This run uses the IHP SG13G2 PDK with a modified .lib file. The gates' delay, capacitance and power values were changed, so the results differ from those of the original IHP SG13G2. The other PDK files (.lef, .gds, wire RC) are unchanged.

<file path="src/rtl/parity_s_register_n.sv">
// Parametrised S register with odd/even parity generation and checking, a sticky
// parity alarm with a saturating error counter, and the T12A editing-pulse sequencer.
module parity_s_register_n #(
  parameter int S_W     = 12,
  parameter int G_W     = 16,
  parameter int PAR_IDX = 14,
  parameter int ODD     = 1,
  parameter int CNT_W   = 4
) (
  input  logic             SIM_CLK,
  input  logic             SIM_RST,
  input  logic             GOJAM,
  input  logic [15:0]      WL,
  input  logic             WSG,
  input  logic             CSG,
  input  logic [G_W-1:0]   G,
  input  logic             MONPAR,
  input  logic             PCHK_EN,
  input  logic             GCHK,
  input  logic             EDIT_REQ,
  input  logic [1:0]       EDIT_SEL,
  input  logic             T12A,
  output logic [S_W-1:0]   S,
  output logic             PGEN,
  output logic             GEQZRO,
  output logic             PALE,
  output logic [CNT_W-1:0] PERR_CNT,
  output logic             CYR,
  output logic             SR,
  output logic             CYL,
  output logic             EDOP,
  output logic             EDIT_BUSY
);

  typedef enum logic {A_IDLE, A_ALARM} alarm_state_t;
  typedef enum logic {E_IDLE, E_PEND}  edit_state_t;

  localparam logic [G_W-1:0] PAR_MASK = G_W'(1) << PAR_IDX;
  localparam logic           ODD_BIT  = (ODD != 0);

  // S register: WSG wins over CSG; GOJAM deliberately leaves S alone.
  always_ff @(posedge SIM_CLK) begin
    // NOTE: sequential state uses non-blocking assignments so every register samples pre-edge values.
    if (SIM_RST)  S <= '0;
    else if (WSG) S <= WL[S_W-1:0];
    else if (CSG) S <= '0;
  end

  // Parity over every G bit except the parity position.
  logic [G_W-1:0] d_bits;
  logic           mismatch;
  logic           check;

  assign d_bits   = G & ~PAR_MASK;
  assign PGEN     = (^d_bits) ^ ODD_BIT ^ MONPAR;
  assign GEQZRO   = (d_bits == '0);
  assign mismatch = (G[PAR_IDX] != PGEN);
  assign check    = GCHK & PCHK_EN;

  alarm_state_t     alarm_q, alarm_next;
  logic [CNT_W-1:0] cnt_next;

  always_comb begin
    // NOTE: defaults first so no path through this block leaves a signal unassigned (no latches).
    alarm_next = alarm_q;
    cnt_next   = PERR_CNT;
    if (GOJAM) begin
      alarm_next = A_IDLE;
      cnt_next   = '0;
    end else if (check && mismatch) begin
      alarm_next = A_ALARM;
      if (PERR_CNT != '1) cnt_next = PERR_CNT + 1'b1;
    end
  end

  always_ff @(posedge SIM_CLK) begin
    if (SIM_RST) begin
      alarm_q  <= A_IDLE;
      PERR_CNT <= '0;
    end else begin
      alarm_q  <= alarm_next;
      PERR_CNT <= cnt_next;
    end
  end

  assign PALE = (alarm_q == A_ALARM);

  // Edit sequencer; pulse bit order is {EDOP, CYL, SR, CYR}.
  edit_state_t edit_q, edit_next;
  logic [1:0]  sel_q, sel_next;
  logic [3:0]  pulse_q, pulse_next;

  always_comb begin
    edit_next  = edit_q;
    sel_next   = sel_q;
    pulse_next = '0;
    if (!GOJAM) begin
      case (edit_q)
        E_IDLE: begin
          // A request arriving with T12A only arms the sequencer.
          if (EDIT_REQ) begin
            sel_next  = EDIT_SEL;
            edit_next = E_PEND;
          end
        end
        E_PEND: begin
          if (T12A) begin
            pulse_next = 4'b0001 << sel_q;
            if (!EDIT_REQ) edit_next = E_IDLE;
          end
          if (EDIT_REQ) sel_next = EDIT_SEL;
        end
        default: edit_next = E_IDLE;
      endcase
    end else begin
      edit_next = E_IDLE;
    end
  end

  always_ff @(posedge SIM_CLK) begin
    if (SIM_RST) begin
      edit_q  <= E_IDLE;
      sel_q   <= 2'd0;
      pulse_q <= '0;
    end else begin
      edit_q  <= edit_next;
      sel_q   <= sel_next;
      pulse_q <= pulse_next;
    end
  end

  assign CYR       = pulse_q[0];
  assign SR        = pulse_q[1];
  assign CYL       = pulse_q[2];
  assign EDOP      = pulse_q[3];
  assign EDIT_BUSY = (edit_q == E_PEND);

endmodule
</file>
<file path="config.mk">
export PLATFORM = ihp-sg13g2
export DESIGN_NAME = parity_s_register_n
export DESIGN_NICKNAME = d
export VERILOG_FILES = /design/src/rtl/parity_s_register_n.sv
export SDC_FILE = /design/constraint.sdc
export NUM_CORES = 1
export LEC_CHECK = 0
export ABC_CLOCK_PERIOD_IN_PS = 1850
export BUFFER_PORTS_ARGS = -buffer_cell sg13g2_buf_1
export CORE_ASPECT_RATIO = 0.8
export CORE_UTILIZATION = 40
export CTS_CLUSTER_DIAMETER = 30
export DETAILED_ROUTE_END_ITERATION = 8
export HOLD_SLACK_MARGIN = 0.12
export LIB_FILES = /design/modified/sg13g2_stdcell_typ_1p20V_25C.lib
export PLACE_DENSITY = 0.77
export SKIP_LAST_GASP = 1
export SLEW_MARGIN = 20
export SYNTH_ARGS = -nofsm -noshare
export SYNTH_HDL_FRONTEND = slang
export SYNTH_SLANG_ARGS = --single-unit
</file>
<file path="constraint.sdc">
create_clock -name SIM_CLK -period 1.85 [get_ports SIM_CLK]
set_clock_uncertainty 0.15 [all_clocks]
set_input_delay 0.2775 -clock SIM_CLK [delete_from_list [all_inputs] [get_ports SIM_CLK]]
set_output_delay 0.2775 -clock SIM_CLK [all_outputs]
set_load 0.1 [all_outputs]
</file>
<file path="ihp-sg13g2_excerpts/config.mk">
# From ihp-sg13g2/config.mk (excerpt)
# A value set with ?= is a default, which the design's own settings replace.
export DONT_USE_CELLS += \
sg13g2_lgcp_1 \
sg13g2_sighold \
sg13g2_slgcp_1 \
sg13g2_dfrbp_2
export CORE_MARGIN ?= 17.5
export PLACE_DENSITY ?= 0.65
export MIN_ROUTING_LAYER    ?= Metal2
export MAX_ROUTING_LAYER    ?= Metal5
</file>
<file path="ihp-sg13g2_excerpts/tech.lef">
# From ihp-sg13g2/lef/sg13g2_tech.lef (excerpt)
LAYER Metal2
  TYPE ROUTING ;
  DIRECTION VERTICAL ;
  PITCH 0.48 ;
  WIDTH 0.20 ;
END Metal2
LAYER Metal3
  TYPE ROUTING ;
  DIRECTION HORIZONTAL ;
  PITCH 0.42 ;
  WIDTH 0.20 ;
END Metal3
LAYER Metal4
  TYPE ROUTING ;
  DIRECTION VERTICAL ;
  PITCH 0.48 ;
  WIDTH 0.20 ;
END Metal4
LAYER Metal5
  TYPE ROUTING ;
  DIRECTION HORIZONTAL ;
  PITCH 0.42 ;
  WIDTH 0.20 ;
END Metal5
# From ihp-sg13g2/lef/sg13g2_stdcell.lef (excerpt)
SITE CoreSite
  CLASS CORE ;
  SIZE 0.48 BY 3.78 ;
END CoreSite
</file>
<file path="ihp-sg13g2_excerpts/setRC.tcl">
# From ihp-sg13g2/setRC.tcl (excerpt)
# Resistance in kohm and capacitance in pF, per um of wire. Final timing uses extracted values instead.
set_layer_rc -layer Metal2 -resistance 2.53519E-03 -capacitance 1.69121E-04
set_layer_rc -layer Metal3 -resistance 1.54329E-03 -capacitance 1.82832E-04
set_layer_rc -layer Metal4 -resistance 6.31424E-04 -capacitance 1.66454E-04
set_layer_rc -layer Metal5 -resistance 6.84051E-04 -capacitance 8.57431E-05
set_wire_rc -signal -resistance 2.07259E-03 -capacitance 1.73072E-04
set_wire_rc -clock -resistance 2.48603E-03 -capacitance 1.44812E-04
</file>
<file path="ihp-sg13g2_excerpts/modified/cells.lib">
/* modified .lib (not the original values) */
/* An excerpt, not the whole library; the values are the modified ones that the flow read. It holds,
   for a selection of cell families, the type with the most instances after synthesis of run 1. It
   also covers part of the worst setup path after layout of run 1. Some of that path's arcs have
   their delay table, with only the index points near the path's slews and loads. Of an arc's
   conditions, only those that set its delay on the path are kept. The other tables are samples, cut
   to their first index points. Everything else is left out. */
/* /design/modified/sg13g2_stdcell_typ_1p20V_25C.lib (modified) */
library (sg13g2_stdcell_typ_1p20V_25C) {
  delay_model : table_lookup;
  capacitive_load_unit (1,pf);
  leakage_power_unit : "1pW";
  time_unit : "1ns";
  voltage_unit : "1V";
  nom_voltage : 1.2;
  power_lut_template (POWER_7x7ds1) {
    variable_1 : input_transition_time;
    variable_2 : total_output_net_capacitance;
  }
  lu_table_template (TIMING_DELAY_7x7ds1) {
    variable_1 : input_net_transition;
    variable_2 : total_output_net_capacitance;
  }
  power_lut_template (passive_POWER_7x1ds1) {
    variable_1 : input_transition_time;
  }
  cell (sg13g2_a21oi_1) {
    area : 9.072;
    cell_leakage_power : 218.651;
    pin (Y) {
      direction : "output";
      function : "!((A1*A2)+B1)";
      timing () {
        related_pin : "A1";
        timing_sense : negative_unate;
        timing_type : combinational;
        cell_rise (TIMING_DELAY_7x7ds1) {
          index_1 ("0.0186, 0.0966, 0.174");
          index_2 ("0.001, 0.0234");
          values ( \
            "0.0623906, 0.237675", \
            "0.0966216, 0.280845", \
            "0.11536, 0.317141" \
          );
        }
      }
    }
    pin (A1) {
      direction : "input";
      capacitance : 0.00443046;
    }
    pin (A2) {
      direction : "input";
      capacitance : 0.00448275;
    }
    pin (B1) {
      direction : "input";
      capacitance : 0.00423109;
    }
  }
  cell (sg13g2_and3_1) {
    area : 12.7008;
    cell_leakage_power : 315.323;
    pin (X) {
      direction : "output";
      function : "(A*B*C)";
      timing () {
        related_pin : "A";
        timing_sense : positive_unate;
        timing_type : combinational;
        cell_rise (TIMING_DELAY_7x7ds1) {
          index_1 ("0.0186, 0.0966, 0.174");
          index_2 ("0.001, 0.0234, 0.039");
          values ( \
            "0.0701223, 0.129096, 0.163387", \
            "0.094926, 0.154298, 0.188814", \
            "0.112982, 0.173552, 0.208085" \
          );
        }
      }
    }
    pin (A) {
      direction : "input";
      capacitance : 0.00319501;
    }
    pin (B) {
      direction : "input";
      capacitance : 0.00316816;
    }
    pin (C) {
      direction : "input";
      capacitance : 0.00317832;
    }
  }
  cell (sg13g2_buf_1) {
    area : 7.2576;
    cell_leakage_power : 204.086;
    pin (X) {
      direction : "output";
      function : "A";
      timing () {
        related_pin : "A";
        timing_sense : positive_unate;
        timing_type : combinational;
        cell_rise (TIMING_DELAY_7x7ds1) {
          index_1 ("0.0186, 0.0966, 0.174");
          index_2 ("0.001, 0.0234");
          values ( \
            "0.0382697, 0.0887925", \
            "0.0638902, 0.114906", \
            "0.0799168, 0.1315" \
          );
        }
      }
    }
    pin (A) {
      direction : "input";
      capacitance : 0.00310084;
    }
  }
  cell (sg13g2_buf_2) {
    area : 9.072;
    pin (X) {
      direction : "output";
      function : "A";
      timing () {
        related_pin : "A";
        timing_sense : positive_unate;
        timing_type : combinational;
        cell_rise (TIMING_DELAY_7x7ds1) {
          index_1 ("0.0966, 0.174, 0.3294");
          index_2 ("0.078, 0.1296");
          values ( \
            "0.160499, 0.215863", \
            "0.180344, 0.235776", \
            "0.210047, 0.265156" \
          );
        }
      }
    }
    pin (A) {
      direction : "input";
      capacitance : 0.00358839;
    }
  }
  cell (sg13g2_dfrbpq_1) {
    area : 48.9888;
    cell_leakage_power : 1046.56;
    pin (Q) {
      direction : "output";
      function : "IQ";
      timing () {
        related_pin : "CLK";
        timing_sense : non_unate;
        timing_type : rising_edge;
        cell_rise (TIMING_DELAY_7x7ds1) {
          index_1 ("0.0186, 0.0966, 0.174");
          index_2 ("0.001, 0.0234, 0.039");
          values ( \
            "0.159438, 0.225987, 0.270169", \
            "0.197761, 0.264896, 0.309197", \
            "0.223943, 0.290955, 0.335244" \
          );
        }
      }
    }
    pin (CLK) {
      direction : "input";
      capacitance : 0.00412682;
      internal_power () {
        rise_power (passive_POWER_7x1ds1) {
          index_1 ("0.0186, 0.0966");
          values ( \
            "0.0109363, 0.0105539" \
          );
        }
      }
    }
    pin (D) {
      direction : "input";
      capacitance : 0.00211523;
    }
    pin (RESET_B) {
      direction : "input";
      capacitance : 0.00757912;
    }
    ff (IQ,IQN) {
      clear : "RESET_B'";
      clocked_on : "CLK";
      next_state : "D";
    }
  }
  cell (sg13g2_inv_1) {
    area : 5.4432;
    cell_leakage_power : 117.186;
    pin (Y) {
      direction : "output";
      function : "!(A)";
      timing () {
        related_pin : "A";
        timing_sense : negative_unate;
        timing_type : combinational;
        cell_rise (TIMING_DELAY_7x7ds1) {
          index_1 ("0.0186, 0.0966");
          index_2 ("0.001, 0.0234, 0.039");
          values ( \
            "0.0234438, 0.0967825, 0.146076", \
            "0.0454101, 0.145212, 0.19647" \
          );
        }
      }
    }
    pin (A) {
      direction : "input";
      capacitance : 0.0029248;
    }
  }
  cell (sg13g2_mux2_2) {
    area : 19.9584;
    cell_leakage_power : 655.699;
    pin (X) {
      direction : "output";
      function : "(!S*A0)+(S*A1)";
      timing () {
        related_pin : "A0";
        timing_sense : positive_unate;
        timing_type : combinational;
        cell_rise (TIMING_DELAY_7x7ds1) {
          index_1 ("0.0186, 0.0966, 0.174");
          index_2 ("0.001, 0.0468, 0.078");
          values ( \
            "0.0828105, 0.154341, 0.195016", \
            "0.117474, 0.189416, 0.230024", \
            "0.142656, 0.216109, 0.256704" \
          );
        }
      }
    }
    pin (A0) {
      direction : "input";
      capacitance : 0.00304929;
    }
    pin (A1) {
      direction : "input";
      capacitance : 0.0031628;
    }
    pin (S) {
      direction : "input";
      capacitance : 0.0055464;
    }
  }
  cell (sg13g2_nand3_1) {
    area : 9.072;
    cell_leakage_power : 240.63;
    pin (Y) {
      direction : "output";
      function : "!(A*B*C)";
      timing () {
        related_pin : "A";
        timing_sense : negative_unate;
        timing_type : combinational;
        cell_rise (TIMING_DELAY_7x7ds1) {
          index_1 ("0.0186, 0.0966");
          index_2 ("0.001, 0.0234, 0.039");
          values ( \
            "0.0212634, 0.0741914, 0.11008", \
            "0.0409142, 0.109865, 0.146908" \
          );
        }
      }
    }
    pin (A) {
      direction : "input";
      capacitance : 0.00296616;
    }
    pin (B) {
      direction : "input";
      capacitance : 0.00309977;
    }
    pin (C) {
      direction : "input";
      capacitance : 0.00306855;
    }
  }
  cell (sg13g2_nor3_1) {
    area : 9.072;
    cell_leakage_power : 257.678;
    pin (Y) {
      direction : "output";
      function : "!(A+B+C)";
      timing () {
        related_pin : "A";
        timing_sense : negative_unate;
        timing_type : combinational;
        cell_rise (TIMING_DELAY_7x7ds1) {
          index_1 ("0.0186, 0.0966, 0.174");
          index_2 ("0.001, 0.0234");
          values ( \
            "0.0706253, 0.253554", \
            "0.0941528, 0.278745", \
            "0.108441, 0.298708" \
          );
        }
      }
      internal_power () {
        related_pin : "C";
        rise_power (POWER_7x7ds1) {
          index_1 ("0.0186, 0.0966, 0.174");
          index_2 ("0.001, 0.0234, 0.039");
          values ( \
            "0.00317145, 0.00352031, 0.00351344", \
            "0.00302733, 0.00329127, 0.00330737", \
            "0.00315306, 0.00323173, 0.00324845" \
          );
        }
      }
    }
    pin (A) {
      direction : "input";
      capacitance : 0.00316153;
    }
    pin (B) {
      direction : "input";
      capacitance : 0.00317337;
    }
    pin (C) {
      direction : "input";
      capacitance : 0.0030437;
    }
  }
  cell (sg13g2_o21ai_1) {
    area : 9.072;
    cell_leakage_power : 217.821;
    pin (Y) {
      direction : "output";
      function : "!((A1+A2)*B1)";
      timing () {
        related_pin : "A1";
        timing_sense : negative_unate;
        timing_type : combinational;
        cell_rise (TIMING_DELAY_7x7ds1) {
          index_1 ("0.0186, 0.0966");
          index_2 ("0.001, 0.0234");
          values ( \
            "0.0621626, 0.207973", \
            "0.0886739, 0.23811" \
          );
        }
      }
    }
    pin (A1) {
      direction : "input";
      capacitance : 0.00421444;
    }
    pin (A2) {
      direction : "input";
      capacitance : 0.00417575;
    }
    pin (B1) {
      direction : "input";
      capacitance : 0.00401204;
    }
  }
  cell (sg13g2_or2_1) {
    area : 9.072;
    cell_leakage_power : 211.407;
    pin (X) {
      direction : "output";
      function : "(A+B)";
      timing () {
        related_pin : "A";
        timing_sense : positive_unate;
        timing_type : combinational;
        cell_rise (TIMING_DELAY_7x7ds1) {
          index_1 ("0.0186, 0.0966, 0.174");
          index_2 ("0.001, 0.0234");
          values ( \
            "0.0665127, 0.144362", \
            "0.110366, 0.188833", \
            "0.138646, 0.21814" \
          );
        }
      }
    }
    pin (A) {
      direction : "input";
      capacitance : 0.00338219;
    }
    pin (B) {
      direction : "input";
      capacitance : 0.00314705;
    }
  }
  cell (sg13g2_tiehi) {
    area : 7.2576;
    cell_leakage_power : 110.326;
    pin (L_HI) {
      direction : "output";
      function : "1";
    }
  }
  cell (sg13g2_xnor2_1) {
    area : 14.5152;
    cell_leakage_power : 303.837;
    pin (Y) {
      direction : "output";
      function : "!(A^B)";
      timing () {
        related_pin : "B";
        timing_sense : positive_unate;
        timing_type : combinational;
        when : "A";
        cell_rise (TIMING_DELAY_7x7ds1) {
          index_1 ("0.0186, 0.0966");
          index_2 ("0.001, 0.0234, 0.039");
          values ( \
            "0.0578611, 0.114662, 0.151048", \
            "0.0852814, 0.143363, 0.180088" \
          );
        }
      }
      timing () {
        related_pin : "B";
        timing_sense : non_unate;
        timing_type : combinational;
        cell_rise (TIMING_DELAY_7x7ds1) {
          index_1 ("0.0186, 0.0966, 0.174");
          index_2 ("0.001, 0.0234, 0.039");
          values ( \
            "0.040069, 0.153178, 0.229698", \
            "0.0641232, 0.18379, 0.260556", \
            "0.079209, 0.212922, 0.290512" \
          );
        }
      }
      internal_power () {
        related_pin : "B";
        rise_power (POWER_7x7ds1) {
          index_1 ("0.0186, 0.0966");
          index_2 ("0.001, 0.0234, 0.039");
          values ( \
            "0.00930695, 0.00926827, 0.00905712", \
            "0.00891244, 0.00909689, 0.00905207" \
          );
        }
      }
    }
    pin (A) {
      direction : "input";
      capacitance : 0.00792672;
    }
    pin (B) {
      direction : "input";
      capacitance : 0.00717452;
    }
  }
  cell (sg13g2_xor2_1) {
    area : 14.5152;
    pin (X) {
      direction : "output";
      function : "(A^B)";
      timing () {
        related_pin : "A";
        timing_sense : positive_unate;
        timing_type : combinational;
        when : "!B";
        cell_rise (TIMING_DELAY_7x7ds1) {
          index_1 ("0.0186, 0.0966, 0.174");
          index_2 ("0.001, 0.0234");
          values ( \
            "0.0610601, 0.174794", \
            "0.0923967, 0.205555", \
            "0.11357, 0.226191" \
          );
        }
      }
    }
    pin (A) {
      direction : "input";
      capacitance : 0.00810083;
    }
    pin (B) {
      direction : "input";
      capacitance : 0.00724121;
    }
  }
}
</file>
(results with the modified .lib)
-- Yosys cells after proc, flatten, opt, wreduce, memory -nomap -nowiden
Cells that the tools add are included.
- reductions and logical operators: 8
- add/subtract/negate cells: 1
- shifts and indexed selects: 1
- muxes and demuxes: 6
- bitwise logic cells: 6
- eq/ne operators: 2
- operators by type and width (cell ; count):
    two-way mux 12 bit ; 2
    logical NOT 16 bit ; 1
    XOR reduction 16 bit ; 1
    adder 4 x 1 -> 4 bit (second input constant) ; 1
    inequality test 4 bit (second input constant) ; 1
    NOT 1 bit ; 4
    AND reduction 2 bit ; 2
    OR reduction 4 bit ; 1
    << shifter 1 x 2 -> 4 bit (first input constant) ; 1
    two-way mux 1 bit ; 2
    two-way mux 2 bit ; 1
    one-hot mux 1 bit (2 select lines) ; 1
    nonzero test 2 bit ; 1
    OR reduction 2 bit ; 1
    bitwise AND 1 bit ; 1
    logical AND 1 bit ; 1
    inequality test 1 bit ; 1
    XOR 1 bit ; 1
- register bits after elaboration: 24
- input port bits: 44
- output and inout port bits: 24
- word-level logic and storage cells: 30

-- Longest topological paths before layout
Gate-level depths: netlist of run 1.
- depth in word-level cells: 6
- mapped depth: 6
- mapped depth without buffers: 6

-- Least setup slack after synthesis of run 1
No wires, ideal clock.
- path type: input-to-reg
- start: in G[1]
- end: reg PERR_CNT[1]
- setup time: 159 ps
- path slack: -196 ps
- buffers on the path: 0
- cell stages on the path: 6
- data required time: 1541 ps
- arrival time: 1738 ps
- path through: xor2_1 -> xnor2_1 -> xnor2_1 -> xnor2_1 -> mux2_2 -> a221oi_1
- cells in the longest elaborated chain, start to end: 6
- RTL lines (what ; RTL line ; RTL):
    start: declaration ; 16 ; input logic [G_W-1:0] G,
    XOR reduction 16 bit ; 55 ; assign PGEN = (^d_bits) ^ ODD_BIT ^ MONPAR;
    NOT 1 bit (no source line) ; - ;
    XOR 1 bit ; 55 ;
    net PGEN ; 24 ; output logic PGEN,
    inequality test 1 bit ; 57 ; assign mismatch = (G[PAR_IDX] != PGEN);
    logical AND 1 bit ; 70 ; end else if (check && mismatch) begin
    AND reduction 2 bit (no source line) ; - ;
    end signal: assignment ; 82 ; PERR_CNT <= cnt_next;
    end: declaration ; 27 ; output logic [CNT_W-1:0] PERR_CNT,
The timed path passes the listed nets, and every way through them passes these cells.
A chain may end at the register's enable or synchronous reset.

-- Final worst setup path of run 1
- start: in G[4]
- end: out PGEN
- cells in the longest elaborated chain, start to end: 3
- RTL lines (what ; RTL line):
    XOR reduction 16 bit ; 55
    NOT 1 bit (no source line) ; -
    XOR 1 bit ; 55
    end: declaration ; 24
Every way passes these cells.

-- The excerpt's cells in the synthesized netlist of run 1
- instances and area (cell ; count ; total area (um2)):
    dfrbpq_1 ; 24 ; 1175.7
    inv_1 ; 19 ; 103.4
    nor3_1 ; 16 ; 145.2
    a21oi_1 ; 15 ; 136.1
    xnor2_1 ; 14 ; 203.2
    nand3_1 ; 8 ; 72.6
    buf_1 ; 5 ; 36.3
    and3_1 ; 4 ; 50.8
    mux2_2 ; 3 ; 59.9
    xor2_1 ; 2 ; 29.0
    o21ai_1 ; 2 ; 18.1
    or2_1 ; 1 ; 9.1
    tiehi ; 1 ; 7.3
    other types (10) ; 33 ; 297.5
    total ; 147 ; 2344.2

-- Slew, load and delay along the final worst setup path of run 1
Loads are pin plus wire capacitance. Wire resistance can move a delay away from a plain table lookup.
- path type: input-to-output
- arrival at the input port: 0.2775 ns
- arcs (cell ; timing arc ; edge in and out ; input wire delay (ns) ; input slew (ns) ; load (pF) ; arc delay (ns)):
    buf_1 ; A->X ; rise->rise ; 0.0000 ; 0.0001 ; 0.0134 ; 0.0600
    xor2_1 ; A->X ; rise->rise ; 0.0001 ; 0.0478 ; 0.0087 ; 0.1118
    xnor2_1 ; B->Y ; rise->rise ; 0.0001 ; 0.0828 ; 0.0086 ; 0.0999
    xnor2_1 ; B->Y ; rise->rise ; 0.0001 ; 0.0884 ; 0.0089 ; 0.1033
    xnor2_1 ; B->Y ; rise->rise ; 0.0001 ; 0.0909 ; 0.0336 ; 0.2314
    buf_2 ; A->X ; rise->rise ; 0.0003 ; 0.2522 ; 0.1047 ; 0.2225
- arrival time: 1.1090 ns
- data required time: 1.4225 ns
- path slack: 0.3134 ns

(results with the modified .lib)
==> flow_metrics.py, run 1 <==
metrics = {
    "route": {
        "vias_per_cell": 4.96,
        "routedWlPerCell_um": 19.1,
        "drtIter0Drc": 51,
        "antenna_left": 0,
        "wirelength_um": 4620,
        "num_vias": 1201,
        "drc": 0,
        "first_pass_iters": 4,
    },
    "worst_setup_path": {
        "crit_chain": "buf_1 -> xor2_1 -> xnor2_1 -> xnor2_1 -> xnor2_1 -> buf_2",
        "r2r-start": "PERR_CNT[0]$_SDFFE_PP0P_",
        "critPathArrivalTime_ns": 1.11,
        "path_class": "primary input to output pin",
        "cp-end-kind": "output pin",
        "path_buf_inv": 2,
        "path_max_fanout": 5,
        "cpLargestDelayFamily": "XOR/XNOR gates",
        "reg2reg_slack_ns": 0.82,
        "path_common_cell": "xnor2_1",
        "required_ns": 1.42,
        "cp-start-kind": "primary input",
        "slowest_delay_ns": 0.23,
        "r2r_end": "PERR_CNT[2]$_SDFFE_PP0P_",
        "reg2reg_depth": 4,
        "slowest_stage": "xnor2_1",
    },
    "synthesis": {
        "synth_seq_cells": 24,
        "syn_inst": 147,
        "syn_area_um2": 2340,
        "yosysUniqueCellTypes": 23,
        "synth.avg_cell_area_um2": 15.9,
        "yosys_warnings": 1,
        "yosysSeqAreaShare_pct": 50.2,
    },
    "min_path": {
        "holdPathStages": 1,
        "holdPathEnd": "pulse_q[0]$_SDFF_PP0_",
        "min_from": "sel_q[0]$_SDFFE_PP0P_",
        "hp-class": "flip-flop to flip-flop",
    },
    "power_and_ir_drop": {
        "power.density_nw_per_um2": 427,
        "p_total_mw": 1.31,
        "vdd_ir_drop_max_uv": 1240,
        "p_leak_nw": 301,
    },
    "timing": {
        "min_period_ns": 1.54,
        "setup_violations": 0,
        "hold_violations": 0,
        "worstMarginPinSlew_ns": 0.333,
        "fanout_violations": 0,
        "post-route-period-util_pct": 83.1,
        "setup-tns-final_ns": 0,
        "maxSlewViolCount": 0,
        "rsz0062_at_grt": "false",
        "relSlewSlack_pct": 86.7,
        "clock.fmax_mhz": 651,
    },
    "cells_and_area": {
        "fin_nets": 288,
        "area_growth_pct": 31.0,
        "utilization_pct": 56.3,
        "finish.instance_area_um2": 3070,
        "final_cell_mix": "buf_1 (71), dfrbpq_1 (24), tiehi (24)",
        "antenna_cells": 0,
        "final_cells": 242,
        "drive_above_1_share_pct": 3.72,
        "layout_commonest_cell": "buf_1",
    },
    "global_routing": {
        "antenna_found_initial": 0,
        "grt_pass1_vias": 1323,
        "grt_max_degree": 9,
        "grt_overflow": 0,
        "grt_pass1_wl_um": 7740,
        "grt_usage_pct": 5.44,
    },
    "clock_tree": {
        "post-cts-setup-buffers": 0,
        "tritoncts": "done",
        "clockBufferDepth": 2,
        "cts_resized": 0,
        "cts.sinks": 24,
        "root_buffer": "buf_4",
        "ctsHoldBuffers": 0,
        "h-tree-depth": 2,
        "cts_made_buffers": 5,
        "clk_latency_ns": 0.15,
        "clkTransAtPathRegs_ns": 0.04,
    },
    "floorplan": {
        "die_x_um": 121,
        "die_h_um": 103,
        "start_util_pct": 42.9,
        "num_rows": 17,
        "tap_cells": 0,
        "core_area_um2": 5460,
        "io_pins": 68,
        "die-area_um2": 12500,
    },
    "placed_design": {
        "placedInstanceArea_um2": 3000,
        "io_buffer_count": 63,
        "routabilityCongestion": 0.584,
        "dp_hpwl_um": 3990,
        "dp_cells": 237,
    },
    "flow_run": {
        "max_cap_viol_count": 0,
    },
    "run_status": {
        "status": "complete, no violations",
    },
}
state kept, by name, summed over array words and instances (netlist names):
| name | flops |
|---|---|
| S | 12 |
| PERR_CNT | 4 |
| pulse_q | 4 |
| sel_q | 2 |
| EDIT_BUSY | 1 |
| PALE | 1 |
report_power, final:
part	internal (mW)	switching [mW]	total, mW
Combinational	0.103	0.227	0.330
Clock	0.125	0.133	0.257
Sequential	0.717	0.00649	0.723
kinds of logic after synthesis:
logic type             share of synthesized area, %
buffers and inverters                          5.96
XOR/XNOR                                       9.91
multiplexers                                   2.55
other                                         0.310
AO/OA/AOI/OAI                                  8.28
flip-flops                                     50.2
AND/OR/NAND/NOR                                22.8
stage by stage:
step,worst slack [ns],hold WS (ns)
after floorplan,-0.164,0.116
after global placement,0.259,0.131
after detailed placement,0.239,0.133
after CTS,0.308,0.136
after global routing,0.199,0.146
final,0.313,0.141
cell usage after synthesis (all sizes together):
library cell | instances | area share [%]
a221oi | 2 | 1.2
dfrbpq | 24 | 50
xor2 | 2 | 1.2
and2 | 1 | 0.39
inv | 19 | 4.4
o21ai | 2 | 0.77
and4 | 2 | 1.2
a22oi | 1 | 0.46
buf | 5 | 1.5
nand2b | 2 | 0.77
tiehi | 1 | 0.31
nand4 | 2 | 0.93
xnor2 | 14 | 8.7
nor3 | 16 | 6.2
or2 | 1 | 0.39
nor4 | 3 | 1.4
nand2 | 5 | 1.5
nor2 | 14 | 4.3
and3 | 4 | 2.2
nand3 | 8 | 3.1
mux2 | 3 | 2.6
nor2b | 1 | 0.39
a21oi | 15 | 5.8
how the worst max path moves through the flow:
stage	from	end	cells after the start	slack, ns
3_5_place_dp	G[4]	PERR_CNT[1]$_SDFFE_PP0P_	7	0.24
2_1_floorplan	G[13]	PERR_CNT[1]$_SDFFE_PP0P_	6	-0.16
3_3_place_gp	G[1]	PERR_CNT[1]$_SDFFE_PP0P_	7	0.26
5_1_grt	G[6]	PGEN	6	0.20
4_1_cts	G[4]	PGEN	6	0.31
6_report	G[4]	PGEN	6	0.31
area by class of cell:
class	count	area, µm²
fill	329	2390
tie	24	174
timing repair buffer	72	524
clock buffer	5	72.6
multi-input combinational	98	1020
sequential	24	1180
inverter	19	103
metal layers:
layer   up-vias  track usage [%]  part of all wire, %  routed length, µm
Metal1      681                -                    -                  -
Metal2      508             13.4                   53               2450
Metal3       12             8.80                   46               2120
Metal4        0                0                  1.0                 47
Metal5        -                0                    0                  0
No activity file was read; power rests on OpenSTA's default activity.
==> inputs of run 2 (changes only) <==
--- a/config.mk
+++ b/config.mk
@@ -5,7 +5,7 @@
 export SDC_FILE = /design/constraint.sdc
 export NUM_CORES = 1
 export LEC_CHECK = 0
-export ABC_CLOCK_PERIOD_IN_PS = 1850
+export ABC_CLOCK_PERIOD_IN_PS = 1500
 export BUFFER_PORTS_ARGS = -buffer_cell sg13g2_buf_1
 export CORE_ASPECT_RATIO = 0.8
 export CORE_UTILIZATION = 40
==> constraint.sdc (replaced) <==
create_clock -name SIM_CLK -period 1.5 [get_ports SIM_CLK]
set_clock_uncertainty 0.15 [all_clocks]
set_input_delay 0.225 -clock SIM_CLK [delete_from_list [all_inputs] [get_ports SIM_CLK]]
set_output_delay 0.225 -clock SIM_CLK [all_outputs]
set_load 0.1 [all_outputs]
(results with the modified .lib)
==> run 2 against run 1 <==
Power is 30% higher. Sequential share of layout area shrank 0.99 points. Setup slack worse by 0.16 ns. Flip-flop and latch count did not move. Worst hold slack worse by 0.020 ns. Global-route usage is essentially flat. Count of clock-buffer cells in the layout unchanged. Final cell count grew 2.1%. Critical endpoint unchanged.
==> flow_metrics.py, run 2 (synthesis results as in run 1) <==
metrics = {
    "global_routing": {
        "antenna_found_initial": 0,
        "grt_max_degree": 9,
        "grt_pass1_wl_um": 7700,
        "grt_overflow": 0,
        "grt_usage_pct": 5.48,
        "grt_pass1_vias": 1279,
    },
    "cells_and_area": {
        "multi_input_area_um2": 1020,
        "area_growth_pct": 34.5,
        "seq_area_um2": 1180,
        "fin_nets": 293,
        "finish.instance_area_um2": 3150,
        "antenna_cells": 0,
        "drive_above_1_share_pct": 4.45,
        "utilization_pct": 57.8,
        "layout_commonest_cell": "buf_1",
        "largestRegisters": "S: 12 flops, PERR_CNT: 4 flops, pulse_q: 4 flops",
        "largest-register": "S",
        "largest_reg_flops": 12,
        "final_cell_mix": "buf_1 (71), dfrbpq_1 (24), tiehi (24)",
        "nFillCells": 328,
    },
    "floorplan": {
        "io_pins": 68,
        "die_h_um": 103,
        "num_rows": 17,
        "die_x_um": 121,
        "start_util_pct": 42.9,
        "tap_cells": 0,
        "die-area_um2": 12500,
        "core_area_um2": 5460,
    },
    "placed_design": {
        "dp_hpwl_um": 4130,
        "io_buffer_count": 63,
        "routabilityCongestion": 0.580,
        "placedInstanceArea_um2": 3020,
    },
    "worst_setup_path": {
        "cp-start-kind": "primary input",
        "path_class": "primary input to output pin",
        "path_max_fanout": 5,
        "r2r_end": "PERR_CNT[2]$_SDFFE_PP0P_",
        "critPathArrivalTime_ns": 0.97,
        "r2r-start": "PERR_CNT[1]$_SDFFE_PP0P_",
        "reg2reg_depth": 3,
        "cp-end-kind": "output pin",
        "required_ns": 1.12,
        "reg2reg_slack_ns": 0.48,
    },
    "clock_tree": {
        "clockBufferDepth": 2,
        "clk_latency_ns": 0.15,
        "tritoncts": "done",
        "root_buffer": "buf_4",
        "cts.sinks": 24,
        "cts_made_buffers": 5,
        "clkTransAtPathRegs_ns": 0.04,
        "h-tree-depth": 2,
    },
    "power_and_ir_drop": {
        "p_leak_nw": 293,
        "vdd_ir_drop_max_uv": 6010,
        "p_total_mw": 1.71,
        "power.density_nw_per_um2": 541,
    },
    "run_status": {
        "status": "complete, no violations",
    },
    "route": {
        "routedWlPerCell_um": 19.4,
        "num_vias": 1187,
        "drtIter0Drc": 46,
        "drc": 0,
        "vias_per_cell": 4.81,
        "wirelength_um": 4790,
        "antenna_left": 0,
        "first_pass_iters": 4,
    },
    "timing": {
        "post-route-period-util_pct": 89.5,
        "maxSlewViolCount": 0,
        "rsz0062_at_grt": "false",
        "setup_violations": 0,
        "clock.fmax_mhz": 745,
        "setup-tns-final_ns": 0,
        "worstMarginPinSlew_ns": 0.329,
        "min_period_ns": 1.34,
        "relSlewSlack_pct": 86.9,
        "fanout_violations": 0,
        "hold_violations": 0,
    },
    "min_path": {
        "hp-class": "primary input to flip-flop",
        "holdPathEnd": "sel_q[0]$_SDFFE_PP0P_",
        "min_from": "EDIT_SEL[0]",
        "holdPathStages": 3,
    },
    "flow_run": {
        "max_cap_viol_count": 0,
    },
}
==> run 2: changes by cell type in the layout (fill, tap and decap cells not counted), sizes merged <==
cell | previous run | this run
buf | 77 | 79
dlygate4sd3 | 0 | 3
==> run 2: cell type report <==
type	count	share of cell area, %
multi-input cells	98	32.4
flip-flops and latches	24	37.3
clock buffers	5	2.30
tie cells	24	5.52
inverters	19	3.28
repair buffers	77	19.2
==> run 2: where the power goes <==
| part | internal (mW) | switching [mW] |
|---|---|---|
| clock network | 0.154 | 0.163 |
| logic | 0.198 | 0.297 |
| registers | 0.884 | 0.00975 |
| total | 1.24 | 0.470 |
==> run 2: worst max-delay path by stage <==
stage	slack, ns	from	endpoint
5_1_grt	0.09	G[8]	PGEN
2_1_floorplan	-0.46	G[13]	PERR_CNT[1]$_SDFFE_PP0P_
3_5_place_dp	-0.07	G[1]	PERR_CNT[1]$_SDFFE_PP0P_
4_1_cts	0.07	G[1]	PGEN
3_3_place_gp	-0.04	G[1]	PERR_CNT[1]$_SDFFE_PP0P_
6_report	0.16	G[1]	PGEN
==> run 2: metrics by stage <==
| stage | hold slack, ns | instances | setup slack (ns) |
|---|---|---|---|
| finish | 0.121 | 247 | 0.157 |
| global route | 0.124 | 247 | 0.0919 |
| CTS | 0.123 | 245 | 0.0702 |
| detailed placement | 0.145 | 237 | -0.0656 |
| global placement | 0.131 | 237 | -0.0383 |
| floorplan | 0.116 | 170 | -0.461 |
==> run 2: what timing repair did <==
item	CTS	global route
hold endpoints to repair	4	0
setup buffers	0	2
hold buffers	3	0
endpoints found under the setup margin	0	2
gates resized for setup	0	0
==> run 2: layer usage <==
metal   track usage, %  wire length [µm]  up-vias
Metal3            8.45              2120        9
Metal1               -                 -      688
Metal5               0                 0        -
Metal4               0                41        0
Metal2            14.1              2630      490
==> run 2: critical path: stages <==
cell     delay [ns]
buf_1          0.07
xor2_1         0.11
xnor2_1        0.10
xnor2_1        0.11
xnor2_1        0.10
buf_2          0.10
buf_1          0.08
buf_8          0.08
